--- config.mk ---
export PLATFORM = ihp-sg13g2
export DESIGN_NAME = mdu_iter
export DESIGN_NICKNAME = d
export VERILOG_FILES = /design/src/rtl/mdu_iter.sv
export SDC_FILE = /design/constraint.sdc
export NUM_CORES = 1
export LEC_CHECK = 0
export BUFFER_PORTS_ARGS = -buffer_cell sg13g2_buf_2
export CAP_MARGIN = 10
export CORE_UTILIZATION = 60
export DETAILED_ROUTE_END_ITERATION = 8
export PLACE_DENSITY = 0.77
export REMOVE_ABC_BUFFERS = 1
export SLEW_MARGIN = 20
export SYNTH_ARGS = -nofsm -noshare
export SYNTH_HDL_FRONTEND = slang
export SYNTH_SLANG_ARGS = --single-unit
--- constraint.sdc ---
create_clock -name clk -period 9.36 [get_ports clk]
set_clock_uncertainty 0.2 [all_clocks]
set_input_delay 0.468 -clock clk [delete_from_list [all_inputs] [get_ports clk]]
set_output_delay 0.468 -clock clk [all_outputs]
set_load 0.01 [all_outputs]
--- src/rtl/mdu_iter.sv ---
// Iterative multiply/divide unit holding the architectural HI/LO registers.
// Optional macro MDU_FAST_ZERO_EN: a zero b operand skips straight to FIX.
module mdu_iter #(
    parameter int WIDTH = 32
) (
    input  logic             clk,
    input  logic             reset,
    input  logic             start,
    input  logic [1:0]       op,
    input  logic [WIDTH-1:0] a,
    input  logic [WIDTH-1:0] b,
    input  logic             hi_we,
    input  logic             lo_we,
    input  logic [WIDTH-1:0] wdata,
    output logic             busy,
    output logic             done,
    output logic [WIDTH-1:0] hi,
    output logic [WIDTH-1:0] lo
);

    localparam logic [1:0] IDLE = 2'd0;
    localparam logic [1:0] CALC = 2'd1;
    localparam logic [1:0] FIX  = 2'd2;

    localparam int CW = (WIDTH > 1) ? $clog2(WIDTH) : 1;
    localparam logic [CW-1:0] LAST = CW'(WIDTH - 1);

    logic [1:0]         state;
    logic [CW-1:0]      cnt;
    logic [1:0]         op_q;
    logic               neg_q;       // result sign: sign(a) ^ sign(b)
    logic               rem_neg_q;   // remainder sign follows the dividend
    logic               bzero_q;
    logic [WIDTH-1:0]   a_q;
    logic [WIDTH-1:0]   mcand_q;     // multiplicand or divisor magnitude
    logic [2*WIDTH-1:0] acc_q;       // {partial product, multiplier} or {0, dividend/quotient}
    logic [WIDTH:0]     rem_q;

    // Operand magnitudes for signed ops; unsigned ops pass straight through.
    logic             a_neg, b_neg;
    logic [WIDTH-1:0] a_mag, b_mag;

    assign a_neg = op[0] & a[WIDTH-1];
    assign b_neg = op[0] & b[WIDTH-1];
    assign a_mag = a_neg ? -a : a;
    assign b_mag = b_neg ? -b : b;

    // One shift-add multiply step, multiplier consumed LSB first.
    logic [WIDTH:0]     mul_sum;
    logic [2*WIDTH-1:0] mul_next;

    assign mul_sum  = {1'b0, acc_q[2*WIDTH-1:WIDTH]}
                    + ({1'b0, mcand_q} & {(WIDTH+1){acc_q[0]}});
    assign mul_next = {mul_sum, acc_q[WIDTH-1:1]};

    // One restoring-division step, quotient produced MSB first.
    logic [WIDTH+1:0] trial;
    logic [WIDTH+1:0] diff;
    logic             div_ok;
    logic [WIDTH:0]   rem_next;
    logic [WIDTH-1:0] quo_next;

    assign trial    = {rem_q, acc_q[WIDTH-1]};
    assign diff     = trial - {2'b00, mcand_q};
    assign div_ok   = ~diff[WIDTH+1];
    assign rem_next = div_ok ? diff[WIDTH:0] : trial[WIDTH:0];
    assign quo_next = {acc_q[WIDTH-2:0], div_ok};

    // Sign correction and result selection applied on the FIX edge.
    logic [2*WIDTH-1:0] prod_fix;
    logic [WIDTH-1:0]   quo_fix, rem_fix;
    logic [WIDTH-1:0]   fix_hi, fix_lo;

    assign prod_fix = neg_q ? -acc_q : acc_q;
    assign quo_fix  = neg_q ? -acc_q[WIDTH-1:0] : acc_q[WIDTH-1:0];
    assign rem_fix  = rem_neg_q ? -rem_q[WIDTH-1:0] : rem_q[WIDTH-1:0];

    always_comb begin
        // NOTE: defaults first so every path assigns both outputs and no latch is inferred.
        fix_hi = prod_fix[2*WIDTH-1:WIDTH];
        fix_lo = prod_fix[WIDTH-1:0];
        if (op_q[1]) begin
            if (bzero_q) begin
                fix_hi = a_q;
                fix_lo = '1;
            end else begin
                fix_hi = rem_fix;
                fix_lo = quo_fix;
            end
        end
    end

    assign busy = (state != IDLE);

    always_ff @(posedge clk or posedge reset) begin
        if (reset) begin
            state     <= IDLE;
            cnt       <= '0;
            op_q      <= '0;
            neg_q     <= 1'b0;
            rem_neg_q <= 1'b0;
            bzero_q   <= 1'b0;
            a_q       <= '0;
            mcand_q   <= '0;
            acc_q     <= '0;
            rem_q     <= '0;
            done      <= 1'b0;
            hi        <= '0;
            lo        <= '0;
        end else begin
            done <= 1'b0;
            case (state)
                IDLE: begin
                    if (start) begin
                        op_q      <= op;
                        neg_q     <= a_neg ^ b_neg;
                        rem_neg_q <= a_neg;
                        bzero_q   <= (b == '0);
                        a_q       <= a;
                        mcand_q   <= op[1] ? b_mag : a_mag;
                        acc_q     <= {{WIDTH{1'b0}}, (op[1] ? a_mag : b_mag)};
                        rem_q     <= '0;
                        cnt       <= '0;
`ifdef MDU_FAST_ZERO_EN
                        state     <= (b == '0) ? FIX : CALC;
`else
                        state     <= CALC;
`endif
                    end else begin
                        if (hi_we) hi <= wdata;
                        if (lo_we) lo <= wdata;
                    end
                end
                CALC: begin
                    cnt <= cnt + 1'b1;
                    if (op_q[1]) begin
                        acc_q[WIDTH-1:0] <= quo_next;
                        rem_q            <= rem_next;
                    end else begin
                        acc_q <= mul_next;
                    end
                    if (cnt == LAST) state <= FIX;
                end
                FIX: begin
                    hi    <= fix_hi;
                    lo    <= fix_lo;
                    done  <= 1'b1;
                    state <= IDLE;
                end
                default: state <= IDLE;
            endcase
        end
    end

endmodule

==> flow_metrics.tcl, run 1 <==
set metrics [dict create \
    synth_area_leader_cell "dfrbpq_1" \
    p_leak_nw 1470 \
    fmax_mhz 262 \
    finalSetupViolations 0 \
    cts_setup_buffers 0 \
    drcViolationCount 0 \
    critPathCaptureType "flop" \
    die_x_um 276 \
    cts-hold-fix-buffers 0 \
    dieArea_um2 76400 \
    synth-seq-cells 237 \
    fin_crit_ns 3.82 \
    crit_slowest_cell "a221oi_1" \
    num_rows 63 \
    cts_buffers 39 \
    core_area_um2 57400 \
    via_per_inst 7.08 \
    crit_path_max_incr_delay_ns 0.37 \
    drtAntennaViolNets 0 \
    drv_fanout 0 \
    grt_max_degree 9 \
    grt_first_pass_wirelength_mm 134 \
    cts_tree "done" \
    grt_pass1_vias 18500 \
    synth_top_area_share_pct 33.2 \
    vias 19700 \
    path_common_cell "buf_1" \
    antenna_found_initial 0 \
    path_clk_slew_ns 0.03 \
    ys_seq_area_share_pct 33.2 \
    dp_hpwl_mm 72.4 \
    hold_class "reg -> reg" \
    diodes 0 \
    first_pass_iters 5 \
    nets 2878 \
    grt_overflow 0 \
    crit_path_start_kind "flop" \
    post_cts_resized 0 \
    required_ns 9.32 \
    fp.dieH_um 276 \
    initialDrtViolationCount 1714 \
    cts.path.max_buffers 3 \
    route.metal4.wl_mm 8.77 \
    rsz0062_at_grt "no" \
    yosysWarnings 1 \
    criticalPathCategory "reg -> reg" \
    htreeDepth 3 \
    place.gp.congestion 0.554 \
    clkLatencyLatePin_ns 0.31 \
    report.final.slew_viol_count 0 \
    crit_chain "buf_1 -> inv_1 -> a221oi_1 -> a221oi_1 -> a21o_1 -> a221oi_1 -> a21oi_2 -> o21ai_1 -> a21o_1 -> a22oi_1 -> or4_1 -> a21oi_1 -> buf_1 -> buf_1 -> buf_1 -> nor3_1 -> xnor2_1 -> o21ai_1" \
    status "finished, final reports clean" \
    syn_inst 2656 \
    tightest_slew_ns 0.585 \
    syn_area_um2 34900 \
    layout_common_cells "319 x o21ai_1, 305 x nand2_1, 260 x buf_1" \
    ir_drop_mv 3.35 \
    num_tap_cells 0 \
    slew_headroom_pct 76.6 \
    cp_data_arrival_time_ns 3.78 \
    tns_ns 0 \
    yosys-top-cells-area "dfrbpq_1 33%, o21ai_1 8.3%, xnor2_1 7.4%" \
    initial_core_util_pct 60.9 \
    port_buffers 168 \
    hold_ws_ns 0.0798 \
    powerDensity_nw_per_um2 170 \
    wirelength_mm 89.6 \
    syn_to_final_growth_pct 6.77 \
    root_buffer "buf_8" \
    grtUsageTotal_pct 14.9 \
    avgSynthCellArea_um2 13.2 \
    wl_metal2_mm 42.4 \
    crit_fanout 8 \
    mostFrequentLayoutCell "o21ai_1" \
    wl_metal3_mm 38.2 \
    wl_per_cell_um 32.3 \
    maxCapViolCount 0 \
    yosysUniqueCellTypes 32 \
    num_io_pins 169 \
    drive_gt1_share_pct 7.93 \
    hold_violations 0 \
    clkSinkCount 237 \
    timing.final.crit_share_pct 40.8 \
]
## final cells by class
cell class / instances / area (um2)
Timing Repair Buffer: 428 / 3410
Sequential cell: 237 / 11600
Fill cell: 2965 / 20100
Clock buffer: 42 / 1690
Inverter: 140 / 762
Multi-Input combinational cell: 1929 / 19800
## critical path, delay by kind of cell (launching register included)
family	cells	cell delay [ns]
buffers and inverters	5	0.88
xor gates and xnor gates	1	0.10
DFF	1	0.22
and+or+nand+nor	2	0.32
AOI/OAI and AO/OA	10	1.95
## per-stage QoR
stage / setup slack [ns] / std cells / util [%] / power [mW] / cell area (um2)
2_1_floorplan: 4.48 / 2306 / - / 4.43 / 32200
3_3_place_gp: 5.82 / 2734 / 62.1 / 5.24 / 35600
3_5_place_dp: 5.66 / 2734 / 62.1 / 5.34 / 35600
4_1_cts: 5.62 / 2776 / 65.0 / 6.25 / 37300
5_1_grt: 5.28 / 2776 / 65.0 / 6.67 / 37300
6_report: 5.54 / 2776 / 65.0 / 6.33 / 37300
## Yosys cell counts, drive strengths merged
| library cell | n |
|---|---|
| or3 | 11 |
| a22oi | 82 |
| and3 | 15 |
| mux2 | 69 |
| nor3 | 76 |
| xor2 | 92 |
| inv | 140 |
| nand2 | 305 |
| nor4 | 28 |
| nor2b | 51 |
| nor2 | 184 |
| a21o | 46 |
| nand2b | 63 |
| nand3b | 8 |
| or4 | 11 |
| o21ai | 319 |
| or2 | 32 |
| nand4 | 16 |
| and2 | 37 |
| buf | 350 |
| a21oi | 167 |
| nand3 | 56 |
| and4 | 3 |
| xnor2 | 178 |
| dfrbpq | 237 |
| a221oi | 80 |
## where the power goes
group / switching [mW] / internal [mW]
Combinational: 1.76 / 1.23
Sequential: 0.364 / 2.07
Clock: 0.324 / 0.574
## layer usage
| layer | vias up | track usage [%] | share of wire, % |
|---|---|---|---|
| Metal5 | - | 0.0542 | 0.29 |
| Metal4 | 22 | 1.61 | 9.8 |
| Metal1 | 9327 | - | - |
| Metal2 | 9177 | 36.9 | 47 |
| Metal3 | 1135 | 22.8 | 43 |
## registers in the layout (all words and copies together), names as in the netlist, 2 cells and up
| name | cells |
|---|---|
| state | 2 |
| mcand_q | 32 |
| a_q | 32 |
| lo | 32 |
| hi | 32 |
| rem_q | 33 |
| acc_q | 64 |
| cnt | 5 |
## logic make-up (layout without fill, tap and decap cells)
family | count (synthesis) | after routing | share of synthesized area, %
mux | 69 | 69 | 3.58
simple gates | 896 | 896 | 21.8
flops | 237 | 237 | 33.2
xor+xnor | 270 | 270 | 11.2
compound gates | 694 | 694 | 20.2
buf+inv | 490 | 610 | 10.0
## worst paths after layout
check | startpoint | slack [ns] | end | cells past startpoint
max | mcand_q[1] | 5.54 | rem_q[6] | 18
min | a_q[5] | 0.08 | a_q[5] | 2
max reg2reg | mcand_q[1] | 5.54 | rem_q[6] | 18
min reg2reg | a_q[5] | 0.08 | a_q[5] | 2
max in group asynchronous | reset | 7.16 | lo[27] | 7
min in group asynchronous | reset | 0.42 | acc_q[39] | 2
(Power assumes the default switching activity.)
==> run 2: changes to the inputs <==
==> constraint.sdc (replaced) <==
create_clock -name clk -period 3.6 [get_ports clk]
set_clock_uncertainty 0.2 [all_clocks]
set_input_delay 0.18 -clock clk [delete_from_list [all_inputs] [get_ports clk]]
set_output_delay 0.18 -clock clk [all_outputs]
set_load 0.01 [all_outputs]
==> flow_metrics.tcl, run 2 (synthesis gave the netlist of run 1 again) <==
set metrics [dict create \
    crit_fanout 8 \
    via_per_inst 7.01 \
    post_cts_resized 0 \
    nets 2955 \
    ir_drop_mv 11.1 \
    p_leak_nw 1420 \
    timing.final.crit_share_pct 91.9 \
    cp_data_arrival_time_ns 3.28 \
    status "finished, final reports clean" \
    grt_pass1_vias 18700 \
    antenna_found_initial 0 \
    num_rows 63 \
    grt_overflow 0 \
    finalSetupViolations 0 \
    place.gp.congestion 0.575 \
    place_area_um2 35700 \
    powerDensity_nw_per_um2 432 \
    grtUsageTotal_pct 15.3 \
    fp.dieH_um 276 \
    crit_path_start_kind "flop" \
    report.final.slew_viol_count 0 \
    initial_core_util_pct 60.9 \
    wl_per_cell_um 32.1 \
    multi_input_area_um2 19800 \
    drv_fanout 0 \
    critPathCaptureType "flop" \
    root_buffer "buf_8" \
    dp_hpwl_mm 73.5 \
    initialDrtViolationCount 1864 \
    slew_headroom_pct 72.0 \
    syn_to_final_growth_pct 10.1 \
    diodes 0 \
    top_usage_layer "Metal2" \
    grt_max_degree 9 \
    required_ns 3.57 \
    vias 20000 \
    grtUsagemetal2_pct 37.5 \
    fin_crit_ns 3.31 \
    cts.path.max_buffers 3 \
    grt_use_metal4_pct 2.63 \
    mostFrequentLayoutCell "o21ai_1" \
    maxCapViolCount 0 \
    power_mw 16.6 \
    path_clk_slew_ns 0.03 \
    drcViolationCount 0 \
    tightest_slew_ns 0.702 \
    layout_common_cells "319 x o21ai_1, 305 x nand2_1, 265 x buf_1" \
    grtUsagemetal3_pct 22.8 \
    clkLatencyLatePin_ns 0.30 \
    wirelength_mm 91.7 \
    criticalPathCategory "reg -> reg" \
    rsz0062_at_grt "no" \
    drtAntennaViolNets 0 \
    num_tap_cells 0 \
    core_area_um2 57400 \
    largestRegisters "acc_q x64, rem_q x33" \
    dieArea_um2 76400 \
    regArea_um2 11600 \
    htreeDepth 3 \
    clkSinkCount 237 \
    die_x_um 276 \
    hold_violations 0 \
    nFillCells 2817 \
    largest-register "acc_q" \
    final_cell_area_um2 38500 \
    largest_register_ffs 64 \
    hold_class "in -> reg" \
    num_io_pins 169 \
    grt_first_pass_wirelength_mm 136 \
    drive_gt1_share_pct 7.92 \
    cts_buffers 39 \
    port_buffers 168 \
    cts_tree "done" \
    fmax_mhz 302 \
    first_pass_iters 6 \
]
[run 2: routing by layer]
metal   vias to the layer above  routed length (um)  part of all wire [%]
Metal3                     1136               38600                    42
Metal4                       24               10500                    11
Metal1                     9460                   -                     -
Metal2                     9380               42300                    46
Metal5                        -                 327                  0.36
[run 2: worst paths after layout]
check	to	startpoint	slack [ns]	depth (start not counted)
setup / recovery	hi[31]	acc_q[0]	0.29	15
hold / removal	lo[27]	wdata[27]	0.03	4
setup reg to reg	hi[31]	acc_q[0]	0.29	15
hold reg to reg	a_q[11]	a_q[11]	0.08	2
max in group asynchronous	acc_q[11]	reset	2.12	6
min in group asynchronous	mcand_q[3]	reset	0.04	2
[run 2: through the flow]
step | hold slack, ns | utilization [%] | setup TNS (ns) | setup slack [ns] | std cells
after floorplan | 0.0604 | - | -251.39 | -0.996 | 2306
after global placement | 0.0703 | 62.2 | 0 | 0.402 | 2744
after detailed placement | 0.0764 | 62.2 | 0 | 0.266 | 2744
after CTS | 0.00196 | 67.0 | 0 | 0.272 | 2852
after global routing | 0.00908 | 67.1 | 0 | 0.0185 | 2853
final | 0.0255 | 67.1 | 0 | 0.291 | 2853
[run 2: worst max-delay path, cell delays in order (launching register included)]
cell,delay (ns)
dfrbpq_1,0.28
or4_1,0.31
nor4_2,0.20
nand4_1,0.18
buf_4,0.12
nor4_2,0.15
nand4_1,0.30
or4_1,0.34
or4_1,0.27
nand3b_1,0.16
or2_1,0.18
nor3_2,0.11
a21o_1,0.13
xnor2_1,0.09
o21ai_1,0.07
o21ai_1,0.08
[run 2: area by class of cell]
type,count,area share (%)
clock buffer,42,4.38
timing repair buffer,505,11.9
inverter,140,1.98
multi-input combinational,1929,51.5
sequential,237,30.2
[run 2: power by group]
| part | switching [mW] | internal, mW | total, mW |
|---|---|---|---|
| clock network | 0.839 | 1.49 | 2.33 |
| registers | 1.01 | 5.39 | 6.41 |
| logic | 4.60 | 3.27 | 7.87 |
[run 2: repair_timing]
item | in CTS | in global routing
endpoints found under the hold margin | 91 | 0
setup buffers | 0 | 1
hold buffers | 66 | 0
setup endpoints to repair | 0 | 1
==> run 3: changes to the inputs <==
==> constraint.sdc (replaced) <==
create_clock -name clk -period 3.6 [get_ports clk]
set_clock_uncertainty 0.2 [all_clocks]
set_input_delay 0 -clock clk [delete_from_list [all_inputs] [get_ports clk]]
set_output_delay 0 -clock clk [all_outputs]
set_load 0.01 [all_outputs]
==> flow_metrics.tcl, run 3 (synthesis gave the netlist of run 1 again) <==
set metrics [dict create \
    status "finished, final reports clean" \
    clkLatencyLatePin_ns 0.30 \
    post_cts_resized 0 \
    grtUsageTotal_pct 15.7 \
    final_cell_area_um2 39300 \
    layout_common_cells "319 x o21ai_1, 305 x nand2_1, 269 x buf_1" \
    wl_per_cell_um 32.6 \
    hold_ws_ns 0.0665 \
    fin_crit_ns 3.49 \
    place.gp.congestion 0.568 \
    initialDrtViolationCount 2050 \
    fmax_mhz 286 \
    num_tap_cells 0 \
    num_io_pins 169 \
    power_mw 16.7 \
    fp.dieH_um 276 \
    finish.utilization_pct 68.4 \
    nets 3004 \
    place_area_um2 35700 \
    ir_drop_mv 20.3 \
    path_clk_slew_ns 0.03 \
    grtUsagemetal2_pct 40.0 \
    hold_violations 0 \
    worstPathBufferInverterCount 4 \
    crit_chain "dlygate4sd3_1 -> buf_2 -> nor4_2 -> nand4_1 -> buf_2 -> nor4_2 -> and4_1 -> nor2b_1 -> nand3b_1 -> or4_1 -> nor3_1 -> nand2b_1 -> nor3_1 -> nand2b_1 -> and3_1 -> a21oi_1 -> dlygate4sd3_1 -> o21ai_1" \
    wirelength_mm 94.5 \
    antenna_found_initial 0 \
    finalSetupViolations 0 \
    grt_max_degree 9 \
    grt_first_pass_wirelength_mm 140 \
    required_ns 3.57 \
    largest-register "acc_q" \
    hold_class "in -> reg" \
    dieArea_um2 76400 \
    grt_use_metal4_pct 1.52 \
    crit_path_start_kind "primary input" \
    drv_fanout 0 \
    criticalPathCategory "in -> reg" \
    grt_pass1_vias 19000 \
    clkSinkCount 237 \
    vias 20800 \
    tightest_slew_ns 0.668 \
    num_rows 63 \
    port_buffers 168 \
    die_x_um 276 \
    mostFrequentLayoutCell "o21ai_1" \
    crit_fanout 7 \
    top_usage_layer "Metal2" \
    htreeDepth 3 \
    maxCapViolCount 0 \
    first_pass_iters 5 \
    grt_overflow 0 \
    critPathCaptureType "flop" \
    drcViolationCount 0 \
    crit_family "simple AND/OR/NAND/NOR gates" \
    dp_hpwl_mm 73.9 \
    largest_register_ffs 64 \
    initial_core_util_pct 60.9 \
    via_per_inst 7.16 \
    p_leak_nw 1410 \
    largestRegisters "acc_q x64, rem_q x33" \
    cts_tree "done" \
    drive_gt1_share_pct 7.72 \
    report.final.slew_viol_count 0 \
    root_buffer "buf_8" \
    crit_path_max_incr_delay_ns 0.40 \
    timing.final.crit_share_pct 97.0 \
    crit_slowest_cell "dlygate4sd3_1" \
    cp_data_arrival_time_ns 3.46 \
    grtUsagemetal3_pct 23.2 \
    syn_to_final_growth_pct 12.3 \
    slew_headroom_pct 73.4 \
    diodes 0 \
    drtAntennaViolNets 0 \
    cts.path.max_buffers 3 \
    powerDensity_nw_per_um2 426 \
    cts_buffers 39 \
    core_area_um2 57400 \
]
[run 3: worst register-to-register path: stages, from the launching register on]
cell	delay, ns
dfrbpq_1	0.27
or4_1	0.30
nor4_2	0.19
nand4_1	0.35
nor4_2	0.26
nand4_1	0.25
buf_1	0.15
or3_1	0.19
or2_1	0.20
o21ai_1	0.13
xor2_1	0.12
nor2_1	0.04
a21oi_1	0.18
a221oi_1	0.12
dlygate4sd3_1	0.41
[run 3: report_power, final]
| part | internal, mW | total [mW] | switching (mW) |
|---|---|---|---|
| Combinational | 3.30 | 7.94 | 4.64 |
| Clock | 1.49 | 2.35 | 0.853 |
| Sequential | 5.39 | 6.42 | 1.02 |
| Total | 10.2 | 16.7 | 6.52 |
[run 3: final timing paths]
check	start	endpoint	slack, ns	cells after the start
setup / recovery	a[0]	mcand_q[31]	0.11	18
hold / removal	hi_we	hi[1]	0.07	5
setup reg to reg	acc_q[0]	hi[8]	0.12	14
hold reg to reg	a_q[11]	a_q[11]	0.08	2
max in group asynchronous	reset	lo[28]	1.91	7
min in group asynchronous	reset	mcand_q[6]	0.29	3
[run 3: metrics by stage]
stage	setup slack, ns	instances	TNS [ns]
floorplan	-0.816	2306	-208.73
global placement	0.452	2744	0
detailed placement	0.302	2744	0
CTS	0.202	2899	0
global route	-0.0213	2902	-0.0213
finish	0.107	2902	0
[run 3: cell type report]
class                   instances  area [um2]
clock buffers                  42        1690
fillers                      2713       18100
repair buffers                554        5360
flip-flops and latches        237       11600
inverters                     140         762
multi-input cells            1929       19800
[run 3: metal layers]
metal | vias to the layer above | share of wire, % | wire (um)
Metal5 | - | 0.34 | 325
Metal4 | 31 | 10 | 9690
Metal3 | 1416 | 42 | 39300
Metal2 | 9775 | 48 | 45200
Metal1 | 9559 | - | -
[run 3: what timing repair did]
action                                 CTS  global route
endpoints found under the hold margin  166             0
setup endpoints to repair                0             1
hold buffers                           113             0
setup buffers                            0             3
